[src/rtl/wch_scheduler_pkg.sv]
// Shared constants, state encoding and rate helper
// for the weight-change update scheduler.
package wch_scheduler_pkg;

    localparam int M_DEF           = 784;
    localparam int N_DEF           = 8;
    localparam int W               = 24;
    localparam int TIMEOUT_DEF     = 16;
    localparam int DECAY_SHIFT_DEF = 6;
    localparam int IPW             = 10;
    // Shortest WAIT dwell; keeps start-to-start at M+6 or more.
    localparam int MIN_WAIT        = 5;

    typedef enum logic [2:0] {
        S_IDLE,
        S_START,
        S_SWEEP,
        S_WAIT,
        S_NEXT,
        S_FINISH
    } state_t;

    // lr - (lr >> sh), never below 1.
    function automatic logic [W-1:0] decay_floor(
        input logic [W-1:0] lr,
        input int unsigned  sh
    );
        logic [W-1:0] v;
        v = lr - (lr >> sh);
        return (v == '0) ? W'(1) : v;
    endfunction

endpackage

[src/rtl/wch_scheduler_if.sv]
// Request / datapath bundle of the update scheduler.
// master drives requests and valid_wch, slave is the scheduler.
interface wch_scheduler_if #(
    parameter int N   = 8,
    parameter int W   = 24,
    parameter int IPW = 10
);
    localparam int NW = (N > 1) ? $clog2(N) : 1;

    logic           upd_req;
    logic [N-1:0]   spike_vec;
    logic           learn_en;
    logic           lr_load;
    logic [W-1:0]   lr_plus_init;
    logic [W-1:0]   lr_minus_init;
    logic           valid_wch;

    logic           start_wch;
    logic           spike_hold;
    logic [IPW-1:0] ip_select;
    logic [NW-1:0]  nrn_sel;
    logic [W-1:0]   del_w_plus;
    logic [W-1:0]   del_w_minus;
    logic           busy;
    logic           done;
    logic           overrun;
    logic           timeout_err;

    modport master (
        output upd_req, spike_vec, learn_en, lr_load,
        output lr_plus_init, lr_minus_init, valid_wch,
        input  start_wch, spike_hold, ip_select, nrn_sel,
        input  del_w_plus, del_w_minus, busy, done,
        input  overrun, timeout_err
    );

    modport slave (
        input  upd_req, spike_vec, learn_en, lr_load,
        input  lr_plus_init, lr_minus_init, valid_wch,
        output start_wch, spike_hold, ip_select, nrn_sel,
        output del_w_plus, del_w_minus, busy, done,
        output overrun, timeout_err
    );

endinterface

[src/rtl/wch_scheduler_lr_decay.sv]
// Learning-rate registers: direct load when idle, deferred
// load while a pass runs, floored decay at pass end.
module lr_decay
    import wch_scheduler_pkg::*;
#(
    parameter int DECAY_SHIFT = DECAY_SHIFT_DEF
) (
    input  logic         clk,
    input  logic         rst,
    input  logic         i_load,
    input  logic         i_hold,
    input  logic         i_finish,
    input  logic [W-1:0] i_plus_init,
    input  logic [W-1:0] i_minus_init,
    output logic [W-1:0] o_plus,
    output logic [W-1:0] o_minus
);

    logic [W-1:0] r_plus;
    logic [W-1:0] r_minus;
    logic         r_pend;
    logic [W-1:0] r_pend_plus;
    logic [W-1:0] r_pend_minus;

    // Load beats pending load beats decay at pass end.
    always_ff @(posedge clk or posedge rst) begin
        if (rst) begin
            r_plus       <= '0;
            r_minus      <= '0;
            r_pend       <= 1'b0;
            r_pend_plus  <= '0;
            r_pend_minus <= '0;
        end else if (i_finish) begin
            r_pend <= 1'b0;
            if (i_load) begin
                r_plus  <= i_plus_init;
                r_minus <= i_minus_init;
            end else if (r_pend) begin
                r_plus  <= r_pend_plus;
                r_minus <= r_pend_minus;
            end else begin
                r_plus  <= decay_floor(r_plus, DECAY_SHIFT);
                r_minus <= decay_floor(r_minus, DECAY_SHIFT);
            end
        end else if (i_hold) begin
            if (i_load) begin
                r_pend       <= 1'b1;
                r_pend_plus  <= i_plus_init;
                r_pend_minus <= i_minus_init;
            end
        end else if (i_load) begin
            r_plus  <= i_plus_init;
            r_minus <= i_minus_init;
        end
    end

    assign o_plus  = r_plus;
    assign o_minus = r_minus;

endmodule

[src/rtl/wch_scheduler.sv]
// Weight-update pass scheduler: per neuron, one start
// pulse, an address sweep and a bounded wait for valid_wch.
module wch_scheduler
    import wch_scheduler_pkg::*;
#(
    parameter int M           = M_DEF,
    parameter int N           = N_DEF,
    parameter int TIMEOUT     = TIMEOUT_DEF,
    parameter int DECAY_SHIFT = DECAY_SHIFT_DEF
) (
    input  logic            clk,
    input  logic            rst,
    wch_scheduler_if.slave  bus
);

    localparam int NW = (N > 1) ? $clog2(N) : 1;
    localparam int TW = $clog2(TIMEOUT + 1);

    state_t         r_state;
    state_t         w_state_nx;
    logic [IPW-1:0] r_ip;
    logic [NW-1:0]  r_nrn;
    logic [N-1:0]   r_cap;
    logic [TW-1:0]  r_tmo;
    logic           r_got;
    logic           r_ack;
    logic           r_ovr;
    logic           r_terr;

    logic           w_accept;
    logic           w_ack;
    logic           w_tmo_hit;
    logic           w_drop;
    logic           w_active;
    logic           w_finish;
    logic           w_seen;

    // State register.
    always_ff @(posedge clk or posedge rst) begin
        if (rst) r_state <= S_IDLE;
        else     r_state <= w_state_nx;
    end

    // Next state plus per-cycle request/timeout decisions.
    always_comb begin
        w_state_nx = r_state;
        w_accept   = 1'b0;
        w_ack      = 1'b0;
        w_tmo_hit  = 1'b0;
        w_seen     = bus.valid_wch | r_got;
        unique case (r_state)
            S_IDLE: begin
                if (bus.upd_req && !r_ack) begin
                    if (bus.learn_en) begin
                        w_accept   = 1'b1;
                        w_state_nx = S_START;
                    end else begin
                        w_ack = 1'b1;
                    end
                end
            end
            S_START: w_state_nx = S_SWEEP;
            S_SWEEP: begin
                if (r_ip == IPW'(M - 1))
                    w_state_nx = S_WAIT;
            end
            S_WAIT: begin
                if (w_seen && r_tmo >= TW'(MIN_WAIT - 1)) begin
                    w_state_nx = S_NEXT;
                end else if (!w_seen &&
                             r_tmo == TW'(TIMEOUT - 1)) begin
                    w_tmo_hit  = 1'b1;
                    w_state_nx = S_NEXT;
                end
            end
            S_NEXT: begin
                if (r_nrn == NW'(N - 1)) w_state_nx = S_FINISH;
                else                     w_state_nx = S_START;
            end
            S_FINISH: w_state_nx = S_IDLE;
            default:  w_state_nx = S_IDLE;
        endcase
    end

    assign w_active = (r_state == S_START) ||
                      (r_state == S_SWEEP) ||
                      (r_state == S_WAIT)  ||
                      (r_state == S_NEXT);
    assign w_finish = (r_state == S_FINISH);
    assign w_drop   = bus.upd_req &&
                      ((r_state != S_IDLE) || r_ack);

    // Captured spikes and neuron index.
    always_ff @(posedge clk or posedge rst) begin
        if (rst) begin
            r_cap <= '0;
            r_nrn <= '0;
        end else if (w_accept) begin
            r_cap <= bus.spike_vec;
            r_nrn <= '0;
        end else if (r_state == S_NEXT &&
                     w_state_nx == S_START) begin
            r_nrn <= r_nrn + NW'(1);
        end
    end

    // Address sweep: 0 with start, then 1..M-1, then back to 0.
    always_ff @(posedge clk or posedge rst) begin
        if (rst)
            r_ip <= '0;
        else if (r_state == S_START)
            r_ip <= IPW'(1);
        else if (r_state == S_SWEEP && w_state_nx == S_SWEEP)
            r_ip <= r_ip + IPW'(1);
        else
            r_ip <= '0;
    end

    // Wait-dwell counter; remembers an early valid_wch.
    always_ff @(posedge clk or posedge rst) begin
        if (rst) begin
            r_tmo <= '0;
            r_got <= 1'b0;
        end else if (r_state == S_WAIT &&
                     w_state_nx == S_WAIT) begin
            r_tmo <= r_tmo + TW'(1);
            r_got <= w_seen;
        end else begin
            r_tmo <= '0;
            r_got <= 1'b0;
        end
    end

    // Acknowledge-only done pulse and sticky error flags.
    always_ff @(posedge clk or posedge rst) begin
        if (rst) begin
            r_ack  <= 1'b0;
            r_ovr  <= 1'b0;
            r_terr <= 1'b0;
        end else begin
            r_ack <= w_ack;
            if (w_drop)    r_ovr  <= 1'b1;
            if (w_tmo_hit) r_terr <= 1'b1;
        end
    end

    lr_decay #(
        .DECAY_SHIFT (DECAY_SHIFT)
    ) u_lr (
        .clk          (clk),
        .rst          (rst),
        .i_load       (bus.lr_load),
        .i_hold       (w_active),
        .i_finish     (w_finish),
        .i_plus_init  (bus.lr_plus_init),
        .i_minus_init (bus.lr_minus_init),
        .o_plus       (bus.del_w_plus),
        .o_minus      (bus.del_w_minus)
    );

    assign bus.start_wch   = (r_state == S_START);
    assign bus.ip_select   = r_ip;
    assign bus.nrn_sel     = r_nrn;
    assign bus.spike_hold  = w_active & r_cap[r_nrn];
    assign bus.busy        = w_active;
    assign bus.done        = w_finish | r_ack;
    assign bus.overrun     = r_ovr;
    assign bus.timeout_err = r_terr;

endmodule

[src/flat_wrapper.sv]
// flat-port wrapper written by rule: the top's interface ports become plain ports
module wch_scheduler_flat import wch_scheduler_pkg::*;
#(
    parameter int M           = M_DEF,
    parameter int N           = N_DEF,
    parameter int TIMEOUT     = TIMEOUT_DEF,
    parameter int DECAY_SHIFT = DECAY_SHIFT_DEF
)
  (clk, rst, bus_upd_req, bus_spike_vec, bus_learn_en, bus_lr_load, bus_lr_plus_init, bus_lr_minus_init, bus_valid_wch, bus_start_wch, bus_spike_hold, bus_ip_select, bus_nrn_sel, bus_del_w_plus, bus_del_w_minus, bus_busy, bus_done, bus_overrun, bus_timeout_err);
  wch_scheduler_if #(.N(N), .W(W), .IPW(IPW)) bus_i ();
  input  logic clk;
  input  logic rst;
  input wire logic [$bits(bus_i.upd_req)-1:0] bus_upd_req;
  input wire logic [$bits(bus_i.spike_vec)-1:0] bus_spike_vec;
  input wire logic [$bits(bus_i.learn_en)-1:0] bus_learn_en;
  input wire logic [$bits(bus_i.lr_load)-1:0] bus_lr_load;
  input wire logic [$bits(bus_i.lr_plus_init)-1:0] bus_lr_plus_init;
  input wire logic [$bits(bus_i.lr_minus_init)-1:0] bus_lr_minus_init;
  input wire logic [$bits(bus_i.valid_wch)-1:0] bus_valid_wch;
  output wire logic [$bits(bus_i.start_wch)-1:0] bus_start_wch;
  output wire logic [$bits(bus_i.spike_hold)-1:0] bus_spike_hold;
  output wire logic [$bits(bus_i.ip_select)-1:0] bus_ip_select;
  output wire logic [$bits(bus_i.nrn_sel)-1:0] bus_nrn_sel;
  output wire logic [$bits(bus_i.del_w_plus)-1:0] bus_del_w_plus;
  output wire logic [$bits(bus_i.del_w_minus)-1:0] bus_del_w_minus;
  output wire logic [$bits(bus_i.busy)-1:0] bus_busy;
  output wire logic [$bits(bus_i.done)-1:0] bus_done;
  output wire logic [$bits(bus_i.overrun)-1:0] bus_overrun;
  output wire logic [$bits(bus_i.timeout_err)-1:0] bus_timeout_err;
  assign bus_i.upd_req = bus_upd_req;
  assign bus_i.spike_vec = bus_spike_vec;
  assign bus_i.learn_en = bus_learn_en;
  assign bus_i.lr_load = bus_lr_load;
  assign bus_i.lr_plus_init = bus_lr_plus_init;
  assign bus_i.lr_minus_init = bus_lr_minus_init;
  assign bus_i.valid_wch = bus_valid_wch;
  assign bus_start_wch = bus_i.start_wch;
  assign bus_spike_hold = bus_i.spike_hold;
  assign bus_ip_select = bus_i.ip_select;
  assign bus_nrn_sel = bus_i.nrn_sel;
  assign bus_del_w_plus = bus_i.del_w_plus;
  assign bus_del_w_minus = bus_i.del_w_minus;
  assign bus_busy = bus_i.busy;
  assign bus_done = bus_i.done;
  assign bus_overrun = bus_i.overrun;
  assign bus_timeout_err = bus_i.timeout_err;
  wch_scheduler #(.M(M), .N(N), .TIMEOUT(TIMEOUT), .DECAY_SHIFT(DECAY_SHIFT)) u_core (.clk(clk), .rst(rst), .bus(bus_i));
endmodule
[config.mk]
export PLATFORM = ihp-sg13g2
export DESIGN_NAME = wch_scheduler_flat
export DESIGN_NICKNAME = d
export VERILOG_FILES = /design/src/rtl/wch_scheduler_pkg.sv /design/src/rtl/wch_scheduler_if.sv /design/src/rtl/wch_scheduler_lr_decay.sv /design/src/rtl/wch_scheduler.sv /design/src/flat_wrapper.sv
export SDC_FILE = /design/constraint.sdc
export NUM_CORES = 1
export LEC_CHECK = 0
export ABC_AREA = 1
export BUFFER_PORTS_ARGS = -buffer_cell sg13g2_buf_4
export CAP_MARGIN = 25
export CORE_MARGIN = 30
export CORE_UTILIZATION = 63
export DETAILED_ROUTE_END_ITERATION = 16
export GPL_ROUTABILITY_DRIVEN = 0
export MAX_ROUTING_LAYER = Metal4
export PLACE_DENSITY = 0.92
export SYNTH_ARGS = -nofsm -noshare
export SYNTH_HDL_FRONTEND = slang
export SYNTH_SLANG_ARGS = --single-unit
[constraint.sdc]
create_clock -name clk -period 7.21 [get_ports clk]
set_input_delay 1.442 -clock clk [delete_from_list [all_inputs] [get_ports clk]]
set_output_delay 1.442 -clock clk [all_outputs]
set_load 0.1 [all_outputs]
==> flow_summary.toml, run 1 <==
[pwr]
finalPower_mw = 4.46
power.density_mw_per_mm2 = 253
pwr-share-clk = 0.208
power.leakage_nw = 436
p_switching_mw = 1.79
comb_power_share = 0.444
irDropWorstVdd_mv = 2.83
p_seq_frac = 0.349
p_int_mw = 2.67
power_switching_share = 0.401

[yosys]
ys_types = 30
synthTopCellsByArea = "dfrbpq_1, a21oi_1, nor2_1, nand2_1, mux2_1"
syn_avg_cell_area_um2 = 14.6
synth_ff_type = "dfrbpq_1"
syn_area_mm2 = 0.0143
ys_ff_latch = 130
synth_top_area_share = 0.447
syn_nets = 1039
synth_cells = 977
synth_common_cells = "dfrbpq_1, a21oi_1, inv_1"
ys_seq_area_frac = 0.447
synth_most_common_cell = "dfrbpq_1"
yosysTopAreaCell = "dfrbpq_1"
yosysWarnings = 1

[setup_path]
cp-end-kind = "output pin"
cp.arrival_ps = 1330
critPathMaxStageDelay_ps = 270
critPathTopFamily = "compound AO/OA/AOI/OAI gates"
cp_cell_sequence = "inv_1 -> a21oi_1 -> o21ai_1 -> a21o_1 -> a21oi_1 -> buf_4"
timing.rr.start = "u_core.u_lr.o_plus[7]"
cp-endpoint = "bus_spike_hold"
crit_fanout = 8
r2r_end = "u_core.u_lr.o_plus[0]"
crit_slowest_cell = "dfrbpq_1"
critPathMostFrequentCell = "a21oi_1"
startpoint = "u_core.bus.nrn_sel[2]"
cp.depth = 6
r2r_setup_slack_ps = 4640
startpoint_type = "flop"
path_buf_inv = 2
worstPathRequired_ps = 5770
crit_type = "reg -> out"
worst-r2r-cell-count = 25

[clock_tree]
clk_pin_slew_worst_paths_ps = 20
clkLatencyLatePin_ps = 370
cts_hold_buf = 0
numCtsBuffers = 49
cts-root-buf = "buf_8"
h-tree-depth = 5
cts_tree = "built"
post_cts_resize_count = 0
cts.sinks = 130
clockBufferDepth = 3
cts_setup_buffers = 0

[timing]
fin_setup_tns_ps = 0
slew_viol_final = 0
rsz0062_at_grt = "false"
timing_hold_violations_final = 0
timing.hold.ws_ps = 284
fin_crit_sh = 0.385
finClkSkew_ps = 8.60
max_freq_mhz = 360
fin_crit_ps = 2780
drv_fanout = 1
setup_viol = 0
tightestPinTransition_ps = 469
max_slew_margin = 0.813

[global_routing]
overflow = 0
grt_pass1_vias = 7545
grt_max_degree = 17
track_usage = 0.139
antenna_found_initial = 0
grt_pass1_wl_mm = 52.3

[detailed_routing]
remaining_drc_errors = 0
ant_nets = 0
via_count = 7625
dr.pass1.iters = 5
drt_iter0_drc = 539
detail_route.vias_per_cell = 6.45
wl_mm = 33.9
wl_per_cell_um = 28.7

[placed_design]
port_buffers = 128
dp_hpwl_mm = 25.6

[floorplan]
die_x_um = 210
row_count = 39
die_area_mm2 = 0.0443
die_h_um = 210
core_area_mm2 = 0.0221
pin_count = 129
tap_cells = 0
start_util = 0.646

[final_layout]
n_antenna_cell = 0
syn_to_final_growth_pct = 23.4
final_nets = 1244
final_layout_size_suffix_gt1_frac = 0.201
final_core_util = 0.797

[outcome]
violations = "fanout limit"
outcome = "complete, but fails checks"

[flow_run]
maxCapViolCount = 0

[hold_path]
hold_path_class = "reg -> reg"
[layer usage]
metal	global-route usage	up-vias	routed length, um
Metal1	-	3746	-
Metal4	0.00479	0	2160
Metal5	-	-	0
Metal2	0.257	3491	17400
Metal3	0.151	388	14300
[placed cells by master, fill, tap and decap left out, drive strengths merged]
| master | Yosys | layout |
|---|---|---|
| buf | 47 | 250 |
| nand2 | 139 | 139 |
| dfrbpq | 130 | 130 |
| inv | 120 | 122 |
| a21oi | 117 | 117 |
| nor2 | 109 | 109 |
| o21ai | 67 | 67 |
| a22oi | 46 | 46 |
| mux2 | 34 | 34 |
| nand3 | 30 | 30 |
| xnor2 | 27 | 27 |
| nand2b | 27 | 27 |
| a21o | 23 | 23 |
| nor3 | 18 | 18 |
| xor2 | 15 | 15 |
| nor2b | 12 | 12 |
| nor4 | 7 | 7 |
| nand3b | 4 | 4 |
| nand4 | 4 | 4 |
| or2 | 1 | 1 |
[flip-flops by register name (all words and copies together) (netlist names), 3 cells and up]
| register | flops |
|---|---|
| u_core.bus.ip_select | 10 |
| u_core.bus.nrn_sel | 3 |
| u_core.r_cap | 8 |
| u_core.r_state | 3 |
| u_core.r_tmo | 5 |
| u_core.u_lr.o_minus | 24 |
| u_core.u_lr.o_plus | 24 |
| u_core.u_lr.r_pend_minus | 24 |
| u_core.u_lr.r_pend_plus | 24 |
[cell type report]
type / instances / area, um2
clock buffer: 49 / 1500
clock inverter: 2 / 10.9
fill: 844 / 4480
inverter: 120 / 670
multi-input combinational: 680 / 6660
sequential: 130 / 6370
timing repair buffer: 201 / 2390
[power groups by stage]
stage	sequential, mW	combinational (mW)	clock (mW)
4_1_cts	1.55	1.97	0.926
2_1_floorplan	1.97	1.04	0
3_5_place_dp	1.56	1.93	0
5_1_grt	1.58	2.12	0.961
3_3_place_gp	1.55	1.89	0
6_report	1.56	1.98	0.926
[through the flow]
| stage | worst slack (ps) | instances | instance area, um2 |
|---|---|---|---|
| floorplan | 3340 | 977 | 14300 |
| global placement | 4450 | 1131 | 16100 |
| detailed placement | 4300 | 1131 | 16100 |
| CTS | 4410 | 1182 | 17600 |
| global route | 4320 | 1182 | 17600 |
| finish | 4430 | 1182 | 17600 |
[how the worst min path moves through the flow]
stage / startpoint / endpoint / cells after the start
after floorplan: u_core.r_tmo[0] / u_core.r_tmo[0] / 1
after global placement: u_core.r_tmo[0] / u_core.r_tmo[0] / 1
after detailed placement: u_core.r_tmo[0] / u_core.r_tmo[0] / 1
after CTS: u_core.r_tmo[0] / u_core.r_tmo[0] / 1
after global routing: u_core.u_lr.r_pend_minus[19] / u_core.u_lr.r_pend_minus[19] / 2
final: u_core.r_tmo[0] / u_core.r_tmo[0] / 1
[cell families (layout without fill, tap and decap cells)]
kind of cell / Yosys count / count (layout) / synth area share
AO/OA/AOI/OAI: 253 / 253 / 0.173
flip-flops: 130 / 130 / 0.447
XOR/XNOR: 42 / 42 / 0.0427
AND/OR/NAND/NOR: 351 / 351 / 0.208
multiplexers: 34 / 34 / 0.0433
buffers and inverters: 167 / 372 / 0.0866
(Power assumes the default switching activity.)
==> run 2, diff against run 1 <==
- CORE_UTILIZATION: 63 -> 53
- PLACE_DENSITY: 0.92 -> 0.82
- clock period: 7.21 -> 2.5 ns (I/O delays scaled with it)
==> run 2 against run 1 <==
  * The flow still finishes with violations (fanout limit)
  * Flip-flop and latch count unchanged
  * Design area grew 1.7%
  * Sequential share of layout area is 0.53 points lower
  * Critical endpoint is now u_core.u_lr.o_minus[0]
  * Largest power group unchanged
==> flow_summary.toml, run 2 (same netlist as run 1, synthesis figures left out) <==
[outcome]
outcome = "complete, but fails checks"
violations = "fanout limit"

[setup_path]
cp-end-kind = "flop"
worstPathRequired_ps = 2750
crit_fanout = 4
startpoint_type = "flop"
crit_slowest_cell = "dfrbpq_2"
cp.arrival_ps = 2590
critPathMostFrequentCell = "nand2_2"
critPathMaxStageDelay_ps = 200
crit_type = "reg -> reg"
r2r_setup_slack_ps = 160

[detailed_routing]
wl_mm = 33.3
remaining_drc_errors = 0
dr.pass1.iters = 5
detail_route.vias_per_cell = 6.24
wl_per_cell_um = 27.5
via_count = 7555
drt_iter0_drc = 454
ant_nets = 0

[placed_design]
port_buffers = 128
placed_cells = 1142
pre_cts_ws_ps = 130
placed_cell_area_mm2 = 0.0162
dp_hpwl_mm = 25.8

[global_routing]
use_metal2 = 0.218
grt_pass1_vias = 7477
grt.busiest_layer = "Metal2"
overflow = 0
track_usage = 0.120
grt_pass1_wl_mm = 51.2
antenna_found_initial = 0
metal4_usage = 0.00102
grt_max_degree = 17
grt_util_metal3 = 0.137

[clock_tree]
clkLatencyLatePin_ps = 370
clk_pin_slew_worst_paths_ps = 20
clockBufferDepth = 3
h-tree-depth = 5
cts-root-buf = "buf_8"
cts_hold_buf = 0
cts.sinks = 130
cts_tree = "built"
numCtsBuffers = 49

[timing]
drv_fanout = 1
setup_viol = 0
timing_hold_violations_final = 0
fin_crit_sh = 0.937
tightestPinTransition_ps = 655
max_freq_mhz = 427
fin_setup_tns_ps = 0
finClkSkew_ps = 10.8
setup_slack_ps = 158
fin_crit_ps = 2340
slew_viol_final = 0
rsz0062_at_grt = "true"
max_slew_margin = 0.739
timing.hold.ws_ps = 269

[final_layout]
final_common_cell = "buf_4"
final_layout_size_suffix_gt1_frac = 0.214
stdcell_count = 1210
final_nets = 1272
layout_common_cells = "buf_4, dfrbpq_1, a21oi_1"
final_area_mm2 = 0.0179
final_core_util = 0.673
syn_to_final_growth_pct = 25.4
n_antenna_cell = 0
fillCellCount = 1308

[flow_run]
maxCapViolCount = 0

[floorplan]
start_util = 0.536
core_area_mm2 = 0.0266
tap_cells = 0
die_area_mm2 = 0.0502
pin_count = 129
row_count = 43
die_x_um = 224
die_h_um = 224

[pwr]
finalPower_mw = 12.9
power.density_mw_per_mm2 = 723
irDropWorstVdd_mv = 14.1
power.leakage_nw = 679

[hold_path]
hold_path_class = "in -> reg"
==> run 2: per-layer routing <==
layer | routed length (um) | part of all wire | up-vias
Metal2 | 17400 | 0.52 | 3474
Metal5 | 0 | 0 | -
Metal4 | 1300 | 0.039 | 0
Metal3 | 14700 | 0.44 | 271
Metal1 | - | - | 3810
==> run 2: critical path: cells and delay by family, from the launching register on <==
family,cells,cell delay (ps)
flops,1,200
compound gates,1,150
simple gates,29,1810
buf+inv,1,50
==> run 2: what timing repair did <==
action                     4_1_cts  5_1_grt
setup buffers                    0       17
resized for setup                0       10
setup endpoints to repair        0        9
==> run 2: report_power, final <==
part           switching [mW]  internal, mW  total, mW
clock network           0.775          1.90       2.67
registers               0.491          3.99       4.48
logic                    3.83          1.95       5.79
total                    5.10          7.84       12.9
==> run 2: layout make-up <==
cell class                 instances  area [um2]  share of cell area
clock inverter                     2        10.9            0.000608
clock buffer                      49        1500              0.0841
sequential                       130        6380               0.357
timing repair buffer             229        2650               0.148
multi-input combinational        680        6680               0.373
inverter                         120         671              0.0375
==> run 2: final timing paths <==
| kind | cells past startpoint | endpoint | startpoint |
|---|---|---|---|
| worst max-delay path | 31 | u_core.u_lr.o_minus[0] | u_core.u_lr.o_minus[6] |
| min in group asynchronous | 2 | u_core.u_lr.r_pend_plus[20] | rst |
| worst max register to register | 31 | u_core.u_lr.o_minus[0] | u_core.u_lr.o_minus[6] |
| max in group asynchronous | 5 | u_core.u_lr.o_minus[6] | rst |
| worst min-delay path | 2 | u_core.r_ack | bus_learn_en |
| worst min register to register | 1 | u_core.r_tmo[0] | u_core.r_tmo[0] |
==> run 3, diff against run 2 <==
- CORE_MARGIN: 30 -> default
==> run 3 against run 2 <==
  * The flow still finishes with violations (fanout limit)
  * Critical path depth shrank 1
  * Sequential power is essentially flat
  * Maximum frequency shrank 1.0%
  * Clock skew shrank 5.1 ps
  * Via count shrank 1.7%
  * Die area shrank 21%
  * Setup slack lost 24 ps
  * Clock power is essentially flat
  * Global-route usage grew 2.4 points
  * Count of clock-buffer cells in the layout is the same
  * Final cell count grew 0.66%
  * Critical path type unchanged
  * Highest routed layer unchanged
==> flow_summary.toml, run 3 (same netlist as run 1, synthesis figures left out) <==
[setup_path]
r2r_end = "u_core.u_lr.o_minus[22]"
critPathMostFrequentCell = "nand2_2"
startpoint_type = "flop"
r2r_setup_slack_ps = 130
crit_type = "reg -> reg"
path_buf_inv = 3
cp.arrival_ps = 2610
timing.rr.start = "u_core.u_lr.o_minus[7]"
critPathMaxStageDelay_ps = 220
critPathTopFamily = "simple AND/OR/NAND/NOR gates"
worstPathRequired_ps = 2740
crit_slowest_cell = "dfrbpq_2"
worst-r2r-cell-count = 30
crit_fanout = 5
cp-end-kind = "flop"

[hold_path]
min_to = "u_core.r_ack"
hold_path_class = "in -> reg"
min_from = "bus_learn_en"
hold_depth = 2

[outcome]
violations = "fanout limit"
outcome = "complete, but fails checks"

[timing]
timing_hold_violations_final = 0
timing.hold.ws_ps = 266
finClkSkew_ps = 5.70
slew_viol_final = 0
tightestPinTransition_ps = 442
max_slew_margin = 0.824
max_freq_mhz = 423
setup_slack_ps = 134
drv_fanout = 1
fin_crit_ps = 2370
setup_viol = 0
fin_crit_sh = 0.947

[detailed_routing]
drt_iter0_drc = 570
wl_per_cell_um = 25.5
wl_metal2_mm = 15.8
wl_metal4_mm = 1.61
remaining_drc_errors = 0
ant_nets = 0
via_count = 7424
wl_metal3_mm = 13.6
dr.pass1.iters = 5
wl_mm = 31.0
detail_route.vias_per_cell = 6.10

[global_routing]
overflow = 0
grt_pass1_vias = 7451
grt_max_degree = 17
grt_pass1_wl_mm = 48.3
track_usage = 0.144
antenna_found_initial = 0

[floorplan]
core_area_mm2 = 0.0266
pin_count = 129
tap_cells = 0
start_util = 0.536
row_count = 43
die_h_um = 199
die_area_mm2 = 0.0396
die_x_um = 199

[final_layout]
stdcell_count = 1218
layout_common_cells = "buf_4, dfrbpq_1, a21oi_1"
n_antenna_cell = 0
final_area_mm2 = 0.0179
syn_to_final_growth_pct = 25.6
final_layout_size_suffix_gt1_frac = 0.205
final_common_cell = "buf_4"
final_nets = 1280

[clock_tree]
clockBufferDepth = 3
clkLatencyLatePin_ps = 370
cts_hold_buf = 0
cts.sinks = 130
cts_tree = "built"
numCtsBuffers = 49
h-tree-depth = 5
clk_pin_slew_worst_paths_ps = 30
cts-root-buf = "buf_8"

[pwr]
p_seq_frac = 0.349
p_int_mw = 7.80
power.density_mw_per_mm2 = 716
comb_power_share = 0.442
power.leakage_nw = 678
p_switching_mw = 5.03
power_switching_share = 0.392
irDropWorstVdd_mv = 11.4
pwr-share-clk = 0.209

[flow_run]
maxCapViolCount = 0

[placed_design]
pre_cts_ws_ps = 117
placed_cells = 1148
dp_hpwl_mm = 23.9
port_buffers = 128
placed_cell_area_mm2 = 0.0162
-- run 3: per-stage QoR --
| stage | setup TNS (ps) | util | power, mW |
|---|---|---|---|
| floorplan | 0 | - | 8.66 |
| global placement | 0 | 0.610 | 9.88 |
| detailed placement | 0 | 0.610 | 10.0 |
| CTS | 0 | 0.667 | 12.7 |
| global route | -61.0 | 0.673 | 13.5 |
| finish | 0 | 0.673 | 12.8 |
-- run 3: worst reg2reg max path: cells and delay by family (launching register included) --
kind | cells | stage delay, ps
DFF | 1 | 220
buffers and inverters | 3 | 220
and+or+nand+nor | 24 | 1570
AOI/OAI and AO/OA | 3 | 240
-- run 3: worst max path at each step --
stage / start / end / slack [ps] / depth (start not counted)
2_1_floorplan: u_core.u_lr.o_plus[7] / u_core.u_lr.o_plus[0] / 20 / 28
3_3_place_gp: u_core.u_lr.o_minus[6] / u_core.u_lr.o_minus[0] / 190 / 32
5_1_grt: u_core.u_lr.o_minus[7] / u_core.u_lr.o_minus[22] / -40 / 30
6_report: u_core.u_lr.o_minus[7] / u_core.u_lr.o_minus[22] / 130 / 30
4_1_cts: u_core.u_lr.o_minus[6] / u_core.u_lr.o_minus[0] / 90 / 32
3_5_place_dp: u_core.u_lr.o_minus[6] / u_core.u_lr.o_minus[0] / 120 / 32
-- run 3: cell type report --
class,instances,area (um2)
Fill cell,1313,8700
Multi-Input combinational cell,680,6670
Sequential cell,130,6380
Timing Repair Buffer,237,2680
Clock buffer,49,1500
Inverter,120,671
Clock inverter,2,10.9
-- run 3: layer usage --
metal   track usage  vias up  part of all wire
Metal5            -        -                 0
Metal4      0.00683        0             0.052
Metal3        0.166      247              0.44
Metal2        0.253     3353              0.51
Metal1            -     3824                 -
-- run 3: power by group through the flow --
stage | Sequential [mW] | Combinational (mW) | Clock (mW)
2_1_floorplan | 5.66 | 3.00 | 0
3_3_place_gp | 4.48 | 5.40 | 0
3_5_place_dp | 4.50 | 5.51 | 0
4_1_cts | 4.48 | 5.55 | 2.70
5_1_grt | 4.56 | 6.10 | 2.80
6_report | 4.48 | 5.67 | 2.68
-- run 3: what timing repair did --
action / in CTS / in global routing
setup buffers: 0 / 19
gates resized for setup: 0 / 8
endpoints found under the setup margin: 0 / 6
